<file path="config.mk">
export PLATFORM = ihp-sg13g2
export DESIGN_NAME = pipe_hazard_ctrl
export DESIGN_NICKNAME = d
export VERILOG_FILES = /design/src/rtl/pipe_hazard_ctrl.sv
export SDC_FILE = /design/constraint.sdc
export NUM_CORES = 1
export LEC_CHECK = 0
export ABC_AREA = 1
export BUFFER_PORTS_ARGS = -buffer_cell sg13g2_buf_2
export CAP_MARGIN = 25
export CORE_ASPECT_RATIO = 1.4
export CORE_MARGIN = 25
export CORE_UTILIZATION = 50
export DETAILED_ROUTE_END_ITERATION = 16
export PLACE_DENSITY = 0.78
export SLEW_MARGIN = 20
export SYNTH_ARGS = -nofsm -noshare
export SYNTH_HDL_FRONTEND = slang
export SYNTH_SLANG_ARGS = --single-unit
export TNS_END_PERCENT = 5
</file>
<file path="constraint.sdc">
create_clock -name clk -period 2 [get_ports clk]
set_clock_uncertainty 0.05 [all_clocks]
set_input_delay 0.3 -clock clk [delete_from_list [all_inputs] [get_ports clk]]
set_output_delay 0.3 -clock clk [all_outputs]
set_load 0.05 [all_outputs]
</file>
<file path="src/rtl/pipe_hazard_ctrl.sv">
// rtl/pipe_hazard_ctrl.sv - stall/flush sequencer for the 5-stage core pipeline
module pipe_hazard_ctrl #(
  parameter int BR_PENALTY  = 1,
  parameter int MEM_TIMEOUT = 255
) (
  input  logic        clk,
  input  logic        rstn,
  input  logic [4:0]  id_rs1_addr,
  input  logic [4:0]  id_rs2_addr,
  input  logic        id_rs1_used,
  input  logic        id_rs2_used,
  input  logic        ex_mem_rd,
  input  logic [4:0]  ex_rd_addr,
  input  logic        ex_branch_taken,
  input  logic        dmem_req,
  input  logic        dmem_ready,
  input  logic        err_clr,
  output logic        pc_hold,
  output logic        ifid_hold,
  output logic        ifid_flush,
  output logic        idex_hold,
  output logic        idex_bubble,
  output logic        exmem_hold,
  output logic        bus_err,
  output logic [31:0] stall_cnt,
  output logic [15:0] flush_cnt
);

  localparam logic [1:0] S_RUN      = 2'd0;
  localparam logic [1:0] S_MEM_WAIT = 2'd1;
  localparam logic [1:0] S_FLUSH    = 2'd2;

  logic [1:0]  state_q, state_d;
  logic [1:0]  ret_state_q, ret_state_d;
  logic [2:0]  fl_cnt_q, fl_cnt_d;
  logic [7:0]  wait_cnt_q, wait_cnt_d;
  logic        bus_err_q, bus_err_d;
  logic [31:0] stall_cnt_q, stall_cnt_d;
  logic [15:0] flush_cnt_q, flush_cnt_d;

  logic memw, lu;
  logic freeze, do_run, do_flush, flush_inc, timeout_hit;
  logic pc_hold_c, ifid_hold_c, ifid_flush_c, idex_bubble_c;

  assign memw = dmem_req & ~dmem_ready;
  assign lu   = ex_mem_rd & (ex_rd_addr != 5'd0) &
                ((id_rs1_used & (id_rs1_addr == ex_rd_addr)) |
                 (id_rs2_used & (id_rs2_addr == ex_rd_addr)));

  always_comb begin
    state_d       = state_q;
    ret_state_d   = ret_state_q;
    fl_cnt_d      = fl_cnt_q;
    wait_cnt_d    = wait_cnt_q;
    freeze        = 1'b0;
    do_run        = 1'b0;
    do_flush      = 1'b0;
    flush_inc     = 1'b0;
    pc_hold_c     = 1'b0;
    ifid_hold_c   = 1'b0;
    ifid_flush_c  = 1'b0;
    idex_bubble_c = 1'b0;

    case (state_q)
      S_RUN: begin
        if (memw) begin
          freeze      = 1'b1;
          state_d     = S_MEM_WAIT;
          ret_state_d = S_RUN;
          wait_cnt_d  = 8'd1;
        end else begin
          do_run = 1'b1;
        end
      end
      S_MEM_WAIT: begin
        if (!dmem_ready) begin
          freeze     = 1'b1;
          wait_cnt_d = (wait_cnt_q == 8'hFF) ? wait_cnt_q : wait_cnt_q + 8'd1;
        end else if (ret_state_q == S_FLUSH) begin
          do_flush = 1'b1;
        end else begin
          do_run = 1'b1;
        end
      end
      S_FLUSH: begin
        // A stalled MEM access freezes the flush sequence; fl_cnt resumes afterwards.
        if (memw) begin
          freeze      = 1'b1;
          state_d     = S_MEM_WAIT;
          ret_state_d = S_FLUSH;
          wait_cnt_d  = 8'd1;
        end else begin
          do_flush = 1'b1;
        end
      end
      default: state_d = S_RUN;
    endcase

    if (do_run) begin
      state_d = S_RUN;
      if (ex_branch_taken) begin
        ifid_flush_c  = 1'b1;
        idex_bubble_c = 1'b1;
        flush_inc     = 1'b1;
        if (BR_PENALTY > 1) begin
          state_d  = S_FLUSH;
          fl_cnt_d = 3'(BR_PENALTY - 1);
        end
      end else if (lu) begin
        pc_hold_c     = 1'b1;
        ifid_hold_c   = 1'b1;
        idex_bubble_c = 1'b1;
      end
    end

    if (do_flush) begin
      ifid_flush_c = 1'b1;
      fl_cnt_d     = fl_cnt_q - 3'd1;
      state_d      = (fl_cnt_q <= 3'd1) ? S_RUN : S_FLUSH;
    end

    if (freeze) begin
      pc_hold_c   = 1'b1;
      ifid_hold_c = 1'b1;
    end
  end

  assign timeout_hit = freeze & (wait_cnt_d == 8'(MEM_TIMEOUT));

  always_comb begin
    bus_err_d   = timeout_hit ? 1'b1 : (err_clr ? 1'b0 : bus_err_q);
    stall_cnt_d = (pc_hold_c && (stall_cnt_q != '1)) ? stall_cnt_q + 32'd1 : stall_cnt_q;
    flush_cnt_d = (flush_inc && (flush_cnt_q != '1)) ? flush_cnt_q + 16'd1 : flush_cnt_q;
  end

  always_ff @(posedge clk or negedge rstn) begin
    if (!rstn) begin
      state_q     <= S_RUN;
      ret_state_q <= S_RUN;
      fl_cnt_q    <= '0;
      wait_cnt_q  <= '0;
      bus_err_q   <= 1'b0;
      stall_cnt_q <= '0;
      flush_cnt_q <= '0;
    end else begin
      state_q     <= state_d;
      ret_state_q <= ret_state_d;
      fl_cnt_q    <= fl_cnt_d;
      wait_cnt_q  <= wait_cnt_d;
      bus_err_q   <= bus_err_d;
      stall_cnt_q <= stall_cnt_d;
      flush_cnt_q <= flush_cnt_d;
    end
  end

  // Holds are gated by rstn so they release the instant reset is asserted.
  assign pc_hold     = rstn & pc_hold_c;
  assign ifid_hold   = rstn & ifid_hold_c;
  assign ifid_flush  = rstn & ifid_flush_c;
  assign idex_hold   = rstn & freeze;
  assign idex_bubble = rstn & idex_bubble_c;
  assign exmem_hold  = rstn & freeze;
  assign bus_err     = bus_err_q;
  assign stall_cnt   = stall_cnt_q;
  assign flush_cnt   = flush_cnt_q;

endmodule

</file>
==> reports/qor.csv, run 1 <==
stage;metric;value;unit
outcome;status;finished with violations;
outcome;failed_checks;max-fanout violations, negative setup slack;
cts;path_clk_slew;0.03;ns
logic_synthesis;synth_nets;408;
worst_hold_path;hp-class;in -> reg;
setup_path;cp_slowest_cell;dfrbpq_2;
logic_synthesis;ys_seq_area_share;51.8;%
cells_and_area;nets;545;
placement;gp_congestion;0.512;
routing;avgRoutedWirePerCell;22.0;µm
timing;layout_setup_ws;-0.0484;ns
flow_run;maxCapViolations;0;
timing;drv_fanout;1;
placement;pre_cts_slack;-0.0771;ns
cells_and_area;syn_to_final_growth;27.0;%
cells_and_area;final_cells;534;
cts;h-tree-depth;4;
timing;min_period;2.05;ns
logic_synthesis;syn_inst;384;
cells_and_area;final_area;7570;µm²
cells_and_area;final_core_util;66.2;%
timing;drv_slew;0;
setup_path;cpMostUsedCell;nor3_2;
placement;dpl_cell_area;6890;µm²
grt;grt_pass1_vias;2965;
grt;grt_max_degree;17;
floorplan;dieArea;25500;µm²
timing;final-setup-viol-count;21;
cts;ctsHoldBuffers;0;
logic_synthesis;synth.distinct_cells;26;
grt;gr-total-overflow;0;
placement;port_buffers;78;
cts;cts_tree;done;
setup_path;critical_path_required;2.14;ns
floorplan;die_w;142;µm
cells_and_area;fill_cells;582;
placement;place_inst;490;
setup_path;crit_buf_inv;2;
routing;firstDrtPassIters;4;
floorplan;ios;79;
grt;global_route.usage.total;6.61;%
setup_path;crit_path_start_kind;flop;
grt;grt_pass1_wl;18400;µm
cts;clock-root-buffer;buf_4;
routing;drt_iter0_drc;131;
setup_path;path_cells;inv_4 -> nor3_2 -> nand4_1 -> nor3_2 -> nand4_1 -> nor3_2 -> nand4_1 -> nor3_2 -> nand2_2 -> nor3_2 -> nand3_1 -> nand2_2 -> buf_2 -> nand2_2 -> o21ai_1;
cells_and_area;diodes;0;
setup_path;arrival;2.19;ns
routing;antenna_left;0;
floorplan;die_y;179;µm
timing;timing.final.crit_share;102;%
power;power_leakage;286;nW
setup_path;crit_fanout;6;
cells_and_area;drive_gt1_share;26.4;%
grt;antenna_found_initial;0;
cts;cts_buffer_depth;2;
setup_path;crit_type;reg -> reg;
logic_synthesis;synth_top_area_share;51.8;%
cts;clock_latency;0.33;ns
placement;dp_hpwl;9400;µm
routing;drt_wl_total;11800;µm
cts;numCtsBuffers;17;
power;ir_worst_vdd;6.91;mV
timing;relSlewSlack;91.0;%
timing;clock.fmax;488;MHz
setup_path;cp-end-kind;flop;
logic_synthesis;synth_area_leaders;dfrbpq_1 52%, xnor2_1 8.8%, inv_1 6.2%;
setup_path;crit_family;simple AND/OR/NAND/NOR gates;
floorplan;core-area;11400;µm²
routing;routed-via-count;2894;
timing;worstMarginPinSlew;0.226;ns
power;powerDensity;484;nW/µm²
floorplan;initial_utilization;52.1;%
timing;hold_viol;0;
timing;rsz0062_at_grt;true;
setup_path;max_stage_delay;0.21;ns
cts;numClockSinks;63;
logic_synthesis;netlist_area;5960;µm²
routing;drc;0;
floorplan;row_count;33;
routing;drt-vias-per-instance;5.42;
timing;setup-tns-final;-0.424;ns
logic_synthesis;synth-seq-cells;63;
logic_synthesis;synth_top_area_cell;dfrbpq_1;
logic_synthesis;syn_avg_cell_area;15.5;µm²
logic_synthesis;synth.yosys.warnings;1;
floorplan;well_tap_count;0;
-- per-stage QoR --
step                hold WS, ns  total power, mW
finish                    0.112             3.66
global route              0.103             3.81
CTS                       0.109             3.66
detailed placement        0.229             2.61
global placement          0.230             2.60
floorplan                 0.221             2.39
-- worst paths after layout --
check,start,endpoint,slack [ns],cells past startpoint
setup / recovery,stall_cnt[2],stall_cnt[23],-0.05,15
hold / removal,err_clr,bus_err,0.11,3
setup reg to reg,stall_cnt[2],stall_cnt[23],-0.05,15
hold reg to reg,stall_cnt[3],stall_cnt[3],0.24,1
max in group asynchronous,rstn,wait_cnt_q[4],1.07,4
min in group asynchronous,rstn,stall_cnt[6],0.16,1
-- cell usage in the layout, fill, tap and decap left out, types with 5 or more instances in the layout --
cell / count
nor2_1: 29
o21ai_1: 24
nand4_1: 10
nand2_1: 29
a22oi_1: 5
nand2_2: 16
nor3_2: 6
nor3_1: 6
nor2b_1: 7
nand3_1: 26
nand2b_1: 8
xnor2_1: 36
a21oi_1: 21
inv_1: 68
buf_8: 19
buf_1: 54
buf_2: 82
dfrbpq_1: 57
nor2_2: 5
dfrbpq_2: 6
-- report_power, final --
group,switching [mW],internal [mW],total [mW]
Combinational,0.419,0.224,0.643
Clock,0.361,0.681,1.04
Sequential,0.0690,1.91,1.98
Total,0.849,2.81,3.66
-- state kept, by name, summed over array words and instances, names as in the netlist --
| signal | flops |
|---|---|
| state_q | 2 |
| wait_cnt_q | 8 |
| bus_err | 1 |
| flush_cnt | 16 |
| fl_cnt_q | 3 |
| ret_state_q | 1 |
| stall_cnt | 32 |
-- layout make-up --
type                    instances  area, µm²  share of cell area, %
clock buffers                  31        494                   6.52
clock inverters                 1       5.44                 0.0719
inverters                      69        383                   5.06
multi-input cells             244       2470                   32.6
flip-flops and latches         63       3100                   40.9
repair buffers                126       1120                   14.8
-- cells by family after synthesis --
family          after synthesis  share of synthesized area [%]
simple gates                150                           21.7
buf+inv                      77                           8.10
flops                        63                           51.8
compound gates               54                           8.61
xor+xnor                     40                           9.74
-- synthesized netlist by cell type --
cell type,instances
nand3_1,26
nand3b_1,1
nor2b_1,9
nand4_1,10
nand2b_1,8
dfrbpq_1,63
inv_1,68
nor3_2,5
inv_2,1
nor4_1,1
nor2_1,34
nand2_2,4
xor2_1,4
nand2_1,41
nor3_1,7
a21oi_1,22
and3_1,1
a22oi_1,5
buf_4,2
o21ai_1,24
buf_1,4
buf_8,2
and2_1,3
a21o_1,1
xnor2_1,36
a221oi_1,2
-- metal layers --
metal | GRT usage (%) | vias up | wire (µm) | share of wire, %
Metal5 | 0 | - | 0 | 0
Metal4 | 0.387 | 0 | 284 | 2.4
Metal3 | 9.44 | 56 | 4590 | 39
Metal2 | 17.6 | 1269 | 6880 | 59
Metal1 | - | 1569 | - | -
-- worst register-to-register path: stages (launching register included) --
cell and delay (ns):
dfrbpq_2 0.21, inv_4 0.04, nor3_2 0.10, nand4_1 0.16, nor3_2 0.11, nand4_1 0.17
nor3_2 0.11, nand4_1 0.16, nor3_2 0.13, nand2_2 0.08, nor3_2 0.09, nand3_1 0.16
nand2_2 0.15, buf_2 0.13, nand2_2 0.04, o21ai_1 0.04
-- timing repair --
action / in CTS / in global routing
setup buffers: 3 / 9
setup endpoints to repair: 29 / 49
pin swaps: 1 / 1
resized for setup: 8 / 16
Note: power is estimated with default switching activity, not from simulation.
==> run 2, diff against run 1 <==
--- a/config.mk
+++ b/config.mk
@@ -5,7 +5,6 @@
 export SDC_FILE = /design/constraint.sdc
 export NUM_CORES = 1
 export LEC_CHECK = 0
-export ABC_AREA = 1
 export BUFFER_PORTS_ARGS = -buffer_cell sg13g2_buf_2
 export CAP_MARGIN = 25
 export CORE_ASPECT_RATIO = 1.4
==> reports/qor.csv, run 2 <==
stage;metric;value;unit;change
outcome;status;finished with violations;;
outcome;failed_checks;max-fanout violations;;
timing;drv_slew;0;;unchanged
setup_path;max_stage_delay;0.24;ns;+0.03 ns
routing;wl_metal4;178;µm;-37%
routing;antenna_left;0;;unchanged
routing;drt_iter0_drc;170;;+30%
cts;clock-root-buffer;buf_4;;
flow_run;maxCapViolations;0;;unchanged
logic_synthesis;ys_top_cells_by_count;63 x dfrbpq_1, 43 x xnor2_1, 27 x nand4_1, 21 x nand3_1, 19 x nand2_1;;
logic_synthesis;synthFlopType;dfrbpq_1;;
logic_synthesis;synth_nets;345;;-15%
setup_path;arrival;1.42;ns;-0.77 ns
setup_path;crit_type;reg -> out;;
routing;route.metal3.wl;4080;µm;-11%
worst_hold_path;min_path_cells;2;;-1
timing;min_period;1.77;ns;-0.277 ns
routing;routed-via-count;2544;;-12%
timing;worstMarginPinSlew;0.326;ns;+0.101 ns
routing;drt-vias-per-instance;5.93;;+9.4%
logic_synthesis;synth-seq-cells;63;;unchanged
timing;final-setup-viol-count;0;;-100%
setup_path;crit_buf_inv;1;;-1
logic_synthesis;synth.yosys.warnings;1;;unchanged
floorplan;ios;79;;unchanged
logic_synthesis;syn_inst;321;;-16%
floorplan;die_w;142;µm;+0.15%
cts;clock_latency;0.33;ns;about the same
timing;setup-tns-final;0;ns;+0.424 ns
floorplan;well_tap_count;0;;unchanged
cts;cts_buffer_depth;2;;unchanged
floorplan;row_count;33;;unchanged
cells_and_area;nets;454;;-17%
timing;rsz0062_at_grt;false;;
timing;relSlewSlack;87.0;%;-4.0 points
cells_and_area;syn_to_final_growth;17.4;%;
cells_and_area;drive_gt1_share;24.0;%;-2.4 points
cts;h-tree-depth;4;;unchanged
grt;antenna_found_initial;0;;unchanged
logic_synthesis;netlist_area;5990;µm²;+0.46%
cts;numCtsBuffers;17;;unchanged
grt;global_route.usage.total;6.40;%;-0.21 points
cts;post_cts_resize_count;0;;-8
logic_synthesis;synth.distinct_cells;33;;+27%
cells_and_area;diodes;0;;unchanged
cells_and_area;largest_reg_flops;32;;unchanged
grt;grt_pass1_wl;17600;µm;-4.3%
cells_and_area;layout_common_cells;79 x buf_2, 63 x dfrbpq_1, 43 x xnor2_1, 27 x nand4_1, 22 x buf_1;;
logic_synthesis;synth_top_area_cell;dfrbpq_1;;
logic_synthesis;synth_area_leaders;dfrbpq_1 52%, xnor2_1 10%, nand4_1 4.9%;;
cts;cts_tree;done;;
setup_path;crit_family;simple AND/OR/NAND/NOR gates;;
logic_synthesis;synth.most_common_cell;dfrbpq_1;;
power;power_leakage;315;nW;+10%
cts;numClockSinks;63;;unchanged
floorplan;core-area;11400;µm²;unchanged
logic_synthesis;ys_seq_area_share;51.6;%;-0.24 points
placement;dp_hpwl;9150;µm;-2.6%
floorplan;dieArea;25600;µm²;+0.31%
setup_path;crit_fanout;8;;+2
timing;hold_ws;0.0624;ns;-0.0500 ns
routing;topRoutingLayerUsed;Metal4;;
setup_path;path_cells;nor2_1 -> a22oi_1 -> or3_1 -> o21ai_1 -> and2_1 -> buf_2;;
routing;firstDrtPassIters;4;;unchanged
grt;grt_max_degree;17;;unchanged
cts;ctsHoldBuffers;0;;unchanged
grt;grt_pass1_vias;2597;;-12%
cells_and_area;layout_commonest_cell;buf_2;;
worst_hold_path;hp-class;in -> reg;;
setup_path;cp_slowest_cell;dfrbpq_1;;
timing;timing.final.crit_share;88.6;%;-14 points
setup_path;crit_cells;6;;-9
logic_synthesis;synth_top_area_share;51.6;%;-0.24 points
floorplan;die_y;179;µm;+0.16%
routing;drt_wl_total;11300;µm;-4.0%
routing;metal2_length;7020;µm;+2.0%
routing;drc;0;;unchanged
setup_path;crit_path_start_kind;flop;;
cts;postCtsSetupBuffers;0;;-3
timing;clock.fmax;564;MHz;+16%
setup_path;r2r.worst_path.cells;8;;-7
setup_path;critical_path_required;1.65;ns;-0.49 ns
timing;hold_viol;0;;unchanged
grt;gr-total-overflow;0;;unchanged
logic_synthesis;syn_avg_cell_area;18.6;µm²;+20%
power;powerDensity;496;nW/µm²;+2.6%
floorplan;initial_utilization;52.3;%;+0.24 points
setup_path;cp-end-kind;primary output;;
cts;path_clk_slew;0.03;ns;about the same
timing;drv_fanout;1;;unchanged
routing;avgRoutedWirePerCell;26.3;µm;+19%
placement;gp_congestion;0.509;;-0.68%
power;ir_worst_vdd;8.05;mV;+16%
placement;port_buffers;78;;unchanged
-- run 2: final timing paths --
check,startpoint,endpoint,slack [ns]
worst max-delay path,state_q[1],pc_hold,0.23
worst min-delay path,err_clr,bus_err,0.06
worst max register to register,stall_cnt[16],stall_cnt[22],0.33
worst min register to register,fl_cnt_q[2],fl_cnt_q[2],0.24
max in group asynchronous,rstn,stall_cnt[11],1.09
min in group asynchronous,rstn,stall_cnt[4],0.31
-- run 2: cells by family after synthesis --
logic type,after synthesis,share of synthesized area (%)
DFF,63,51.6
xor gates and xnor gates,54,13.1
muxes,5,1.52
AOI/OAI and AO/OA,27,4.39
buffers and inverters,23,5.12
and+or+nand+nor,149,24.3
-- run 2: layer usage --
metal	global-route usage, %	vias to the layer above
Metal1	-	1397
Metal2	18.7	1115
Metal4	0.166	0
Metal5	0	-
Metal3	8.07	32
-- run 2: metrics by stage --
step,cell area [µm²],total power [mW],std cells,utilization [%],setup slack (ns)
floorplan,5990,2.38,321,-,0.122
global placement,6630,2.56,411,58.0,0.307
detailed placement,6630,2.58,411,58.0,0.269
CTS,7030,3.51,429,61.4,0.186
global route,7030,3.62,429,61.4,0.0952
finish,7030,3.49,429,61.4,0.228
-- run 2: worst reg2reg max path, stage delays in order (launching register included) --
cell and delay [ns]:
dfrbpq_1 0.21, and4_1 0.20, and4_2 0.21, nand3_1 0.19, or2_1 0.24, buf_2 0.13
buf_1 0.13, nand4_1 0.08, xnor2_1 0.10
-- run 2: cell type report --
class,instances,area [µm²]
fill,610,4410
sequential,63,3090
multi-input combinational,235,2590
timing repair buffer,102,891
clock buffer,17,392
inverter,11,59.9
clock inverter,1,5.44
-- run 2: report_power, final --
part | total (mW) | internal [mW] | switching, mW
clock | 0.935 | 0.603 | 0.332
combinational | 0.526 | 0.179 | 0.347
sequential | 2.03 | 1.92 | 0.107
total | 3.49 | 2.70 | 0.787
==> run 3, diff against run 2 <==
--- a/config.mk
+++ b/config.mk
@@ -9,9 +9,9 @@
 export CAP_MARGIN = 25
 export CORE_ASPECT_RATIO = 1.4
 export CORE_MARGIN = 25
-export CORE_UTILIZATION = 50
+export CORE_UTILIZATION = 55
 export DETAILED_ROUTE_END_ITERATION = 16
-export PLACE_DENSITY = 0.78
+export PLACE_DENSITY = 0.82
 export SLEW_MARGIN = 20
 export SYNTH_ARGS = -nofsm -noshare
 export SYNTH_HDL_FRONTEND = slang
==> constraint.sdc (replaced) <==
create_clock -name clk -period 1.9 [get_ports clk]
set_clock_uncertainty 0.05 [all_clocks]
set_input_delay 0.285 -clock clk [delete_from_list [all_inputs] [get_ports clk]]
set_output_delay 0.285 -clock clk [all_outputs]
set_load 0.05 [all_outputs]
==> reports/qor.csv, run 3 (synthesis gave the netlist of run 2 again) <==
stage;metric;value;unit;change
grt;global_route.usage.total;6.49;%;+0.089 points
setup_path;arrival;1.41;ns;about the same
cts;h-tree-depth;4;;unchanged
timing;worstMarginPinSlew;0.310;ns;-0.0160 ns
routing;antenna_left;0;;unchanged
grt;grt_max_degree;17;;unchanged
timing;setup-tns-final;0;ns;unchanged
grt;grt_pass1_wl;17400;µm;-1.3%
power;p_total;3.66;mW;+5.0%
timing;final-setup-viol-count;0;;unchanged
outcome;status;finished with violations;;
cts;path_clk_slew;0.03;ns;about the same
floorplan;dieArea;24000;µm²;-6.3%
placement;gp_congestion;0.489;;-3.9%
timing;relSlewSlack;87.6;%;+0.64 points
cells_and_area;diodes;0;;unchanged
power;ir_worst_vdd;6.36;mV;-21%
cts;cts_buffer_depth;2;;unchanged
flow_run;maxCapViolations;0;;unchanged
routing;drt_wl_total;10900;µm;-3.1%
setup_path;crit_path_start_kind;flop;;
setup_path;path_cells;nor2_1 -> a22oi_1 -> or3_1 -> o21ai_1 -> and2_1 -> buf_2;;
cells_and_area;nets;452;;-0.44%
timing;drv_fanout;1;;unchanged
timing;min_period;1.75;ns;
floorplan;initial_utilization;56.6;%;+4.3 points
grt;gr-total-overflow;0;;unchanged
cts;numClockSinks;63;;unchanged
routing;drt_iter0_drc;175;;+2.9%
setup_path;cp-end-kind;primary output;;
timing;drv_slew;0;;unchanged
timing;timing.final.crit_share;92.1;%;
outcome;failed_checks;max-fanout violations;;
floorplan;well_tap_count;0;;unchanged
cts;cts_tree;done;;
placement;place_inst;408;;-0.73%
cts;post_cts_resize_count;0;;unchanged
grt;grt_pass1_vias;2631;;+1.3%
cells_and_area;layout_commonest_cell;buf_2;;
timing;rsz0062_at_grt;false;;
cells_and_area;largest_reg_flops;32;;unchanged
floorplan;ios;79;;unchanged
cells_and_area;drive_gt1_share;23.9;%;-0.12 points
setup_path;crit_type;reg -> out;;
worst_hold_path;hp-class;in -> reg;;
floorplan;core-area;10600;µm²;-7.6%
routing;firstDrtPassIters;4;;unchanged
cts;ctsHoldBuffers;0;;unchanged
grt;antenna_found_initial;0;;unchanged
cts;clock_latency;0.33;ns;about the same
placement;port_buffers;78;;unchanged
power;power_leakage;262;nW;-17%
routing;routed-via-count;2561;;+0.67%
cts;clock-root-buffer;buf_4;;
cells_and_area;syn_to_final_growth;17.0;%;
cts;numCtsBuffers;17;;unchanged
routing;drt-vias-per-instance;6.00;;+1.1%
routing;drc;0;;unchanged
floorplan;row_count;32;;-3.0%
setup_path;critical_path_required;1.56;ns;-0.09 ns
floorplan;die_w;138;µm;-3.0%
cells_and_area;final_cells;427;;-0.47%
setup_path;crit_fanout;8;;unchanged
placement;dp_hpwl;8870;µm;-3.1%
timing;clock.fmax;572;MHz;
setup_path;cp_slowest_cell;dfrbpq_1;;
power;powerDensity;523;nW/µm²;+5.4%
setup_path;max_stage_delay;0.23;ns;about the same
timing;hold_viol;0;;unchanged
cells_and_area;layout_common_cells;79 x buf_2, 63 x dfrbpq_1, 43 x xnor2_1, 27 x nand4_1;;
routing;avgRoutedWirePerCell;25.6;µm;-2.7%
floorplan;die_y;173;µm;-3.4%
cells_and_area;fill_cells;531;;-13%
==> run 3: changes by cell type in the layout (fill, tap and decap cells not counted), sizes merged <==
cell,before,now
buf,119,117
==> run 3: final cells by class <==
class	instances	area (µm²)	share of cell area, %
Sequential cell	63	3090	44.1
Multi-Input combinational cell	235	2590	37.0
Timing Repair Buffer	100	869	12.4
Clock buffer	17	392	5.59
Inverter	11	59.9	0.855
Clock inverter	1	5.44	0.0777
==> run 3: worst paths after layout <==
check | start | end | slack (ns) | cells after the start
hold reg to reg | fl_cnt_q[2] | fl_cnt_q[2] | 0.23 | 1
hold / removal | err_clr | bus_err | 0.05 | 2
setup reg to reg | flush_cnt[2] | flush_cnt[7] | 0.28 | 7
min in group asynchronous | rstn | wait_cnt_q[2] | 0.14 | 1
max in group asynchronous | rstn | stall_cnt[25] | 0.95 | 4
setup / recovery | state_q[1] | pc_hold | 0.15 | 6
==> run 3: critical path: cells and delay by family (launching register included) <==
| kind | cells | cell delay (ns) |
|---|---|---|
| AOI/OAI and AO/OA | 2 | 0.28 |
| buffers and inverters | 1 | 0.16 |
| DFF | 1 | 0.23 |
| and+or+nand+nor | 3 | 0.40 |
==> run 3: what timing repair did <==
| item | 4_1_cts | 5_1_grt |
|---|---|---|
| setup buffers | 1 | 0 |
| endpoints found under the setup margin | 2 | 0 |
| endpoints found under the hold margin | 0 | 0 |
==> run 3: metal layers <==
metal,GRT usage [%],wire [µm],up-vias
Metal5,0,0,-
Metal4,0,172,0
Metal3,8.67,3970,43
Metal2,18.4,6780,1126
Metal1,-,-,1392
==> run 3: metrics by stage <==
step | hold slack [ns] | setup slack [ns] | cell area [µm²] | utilization (%)
6_report | 0.0495 | 0.150 | 7010 | 66.3
5_1_grt | 0.0373 | 0.00148 | 7010 | 66.3
4_1_cts | 0.0381 | 0.135 | 7010 | 66.3
3_5_place_dp | 0.224 | 0.144 | 6600 | 62.5
3_3_place_gp | 0.222 | 0.222 | 6600 | 62.5
2_1_floorplan | 0.206 | 0.0521 | 5990 | -
==> run 3: report_power, final <==
part / internal [mW] / switching (mW)
Combinational: 0.186 / 0.363
Sequential: 2.02 / 0.112
Clock: 0.634 / 0.348
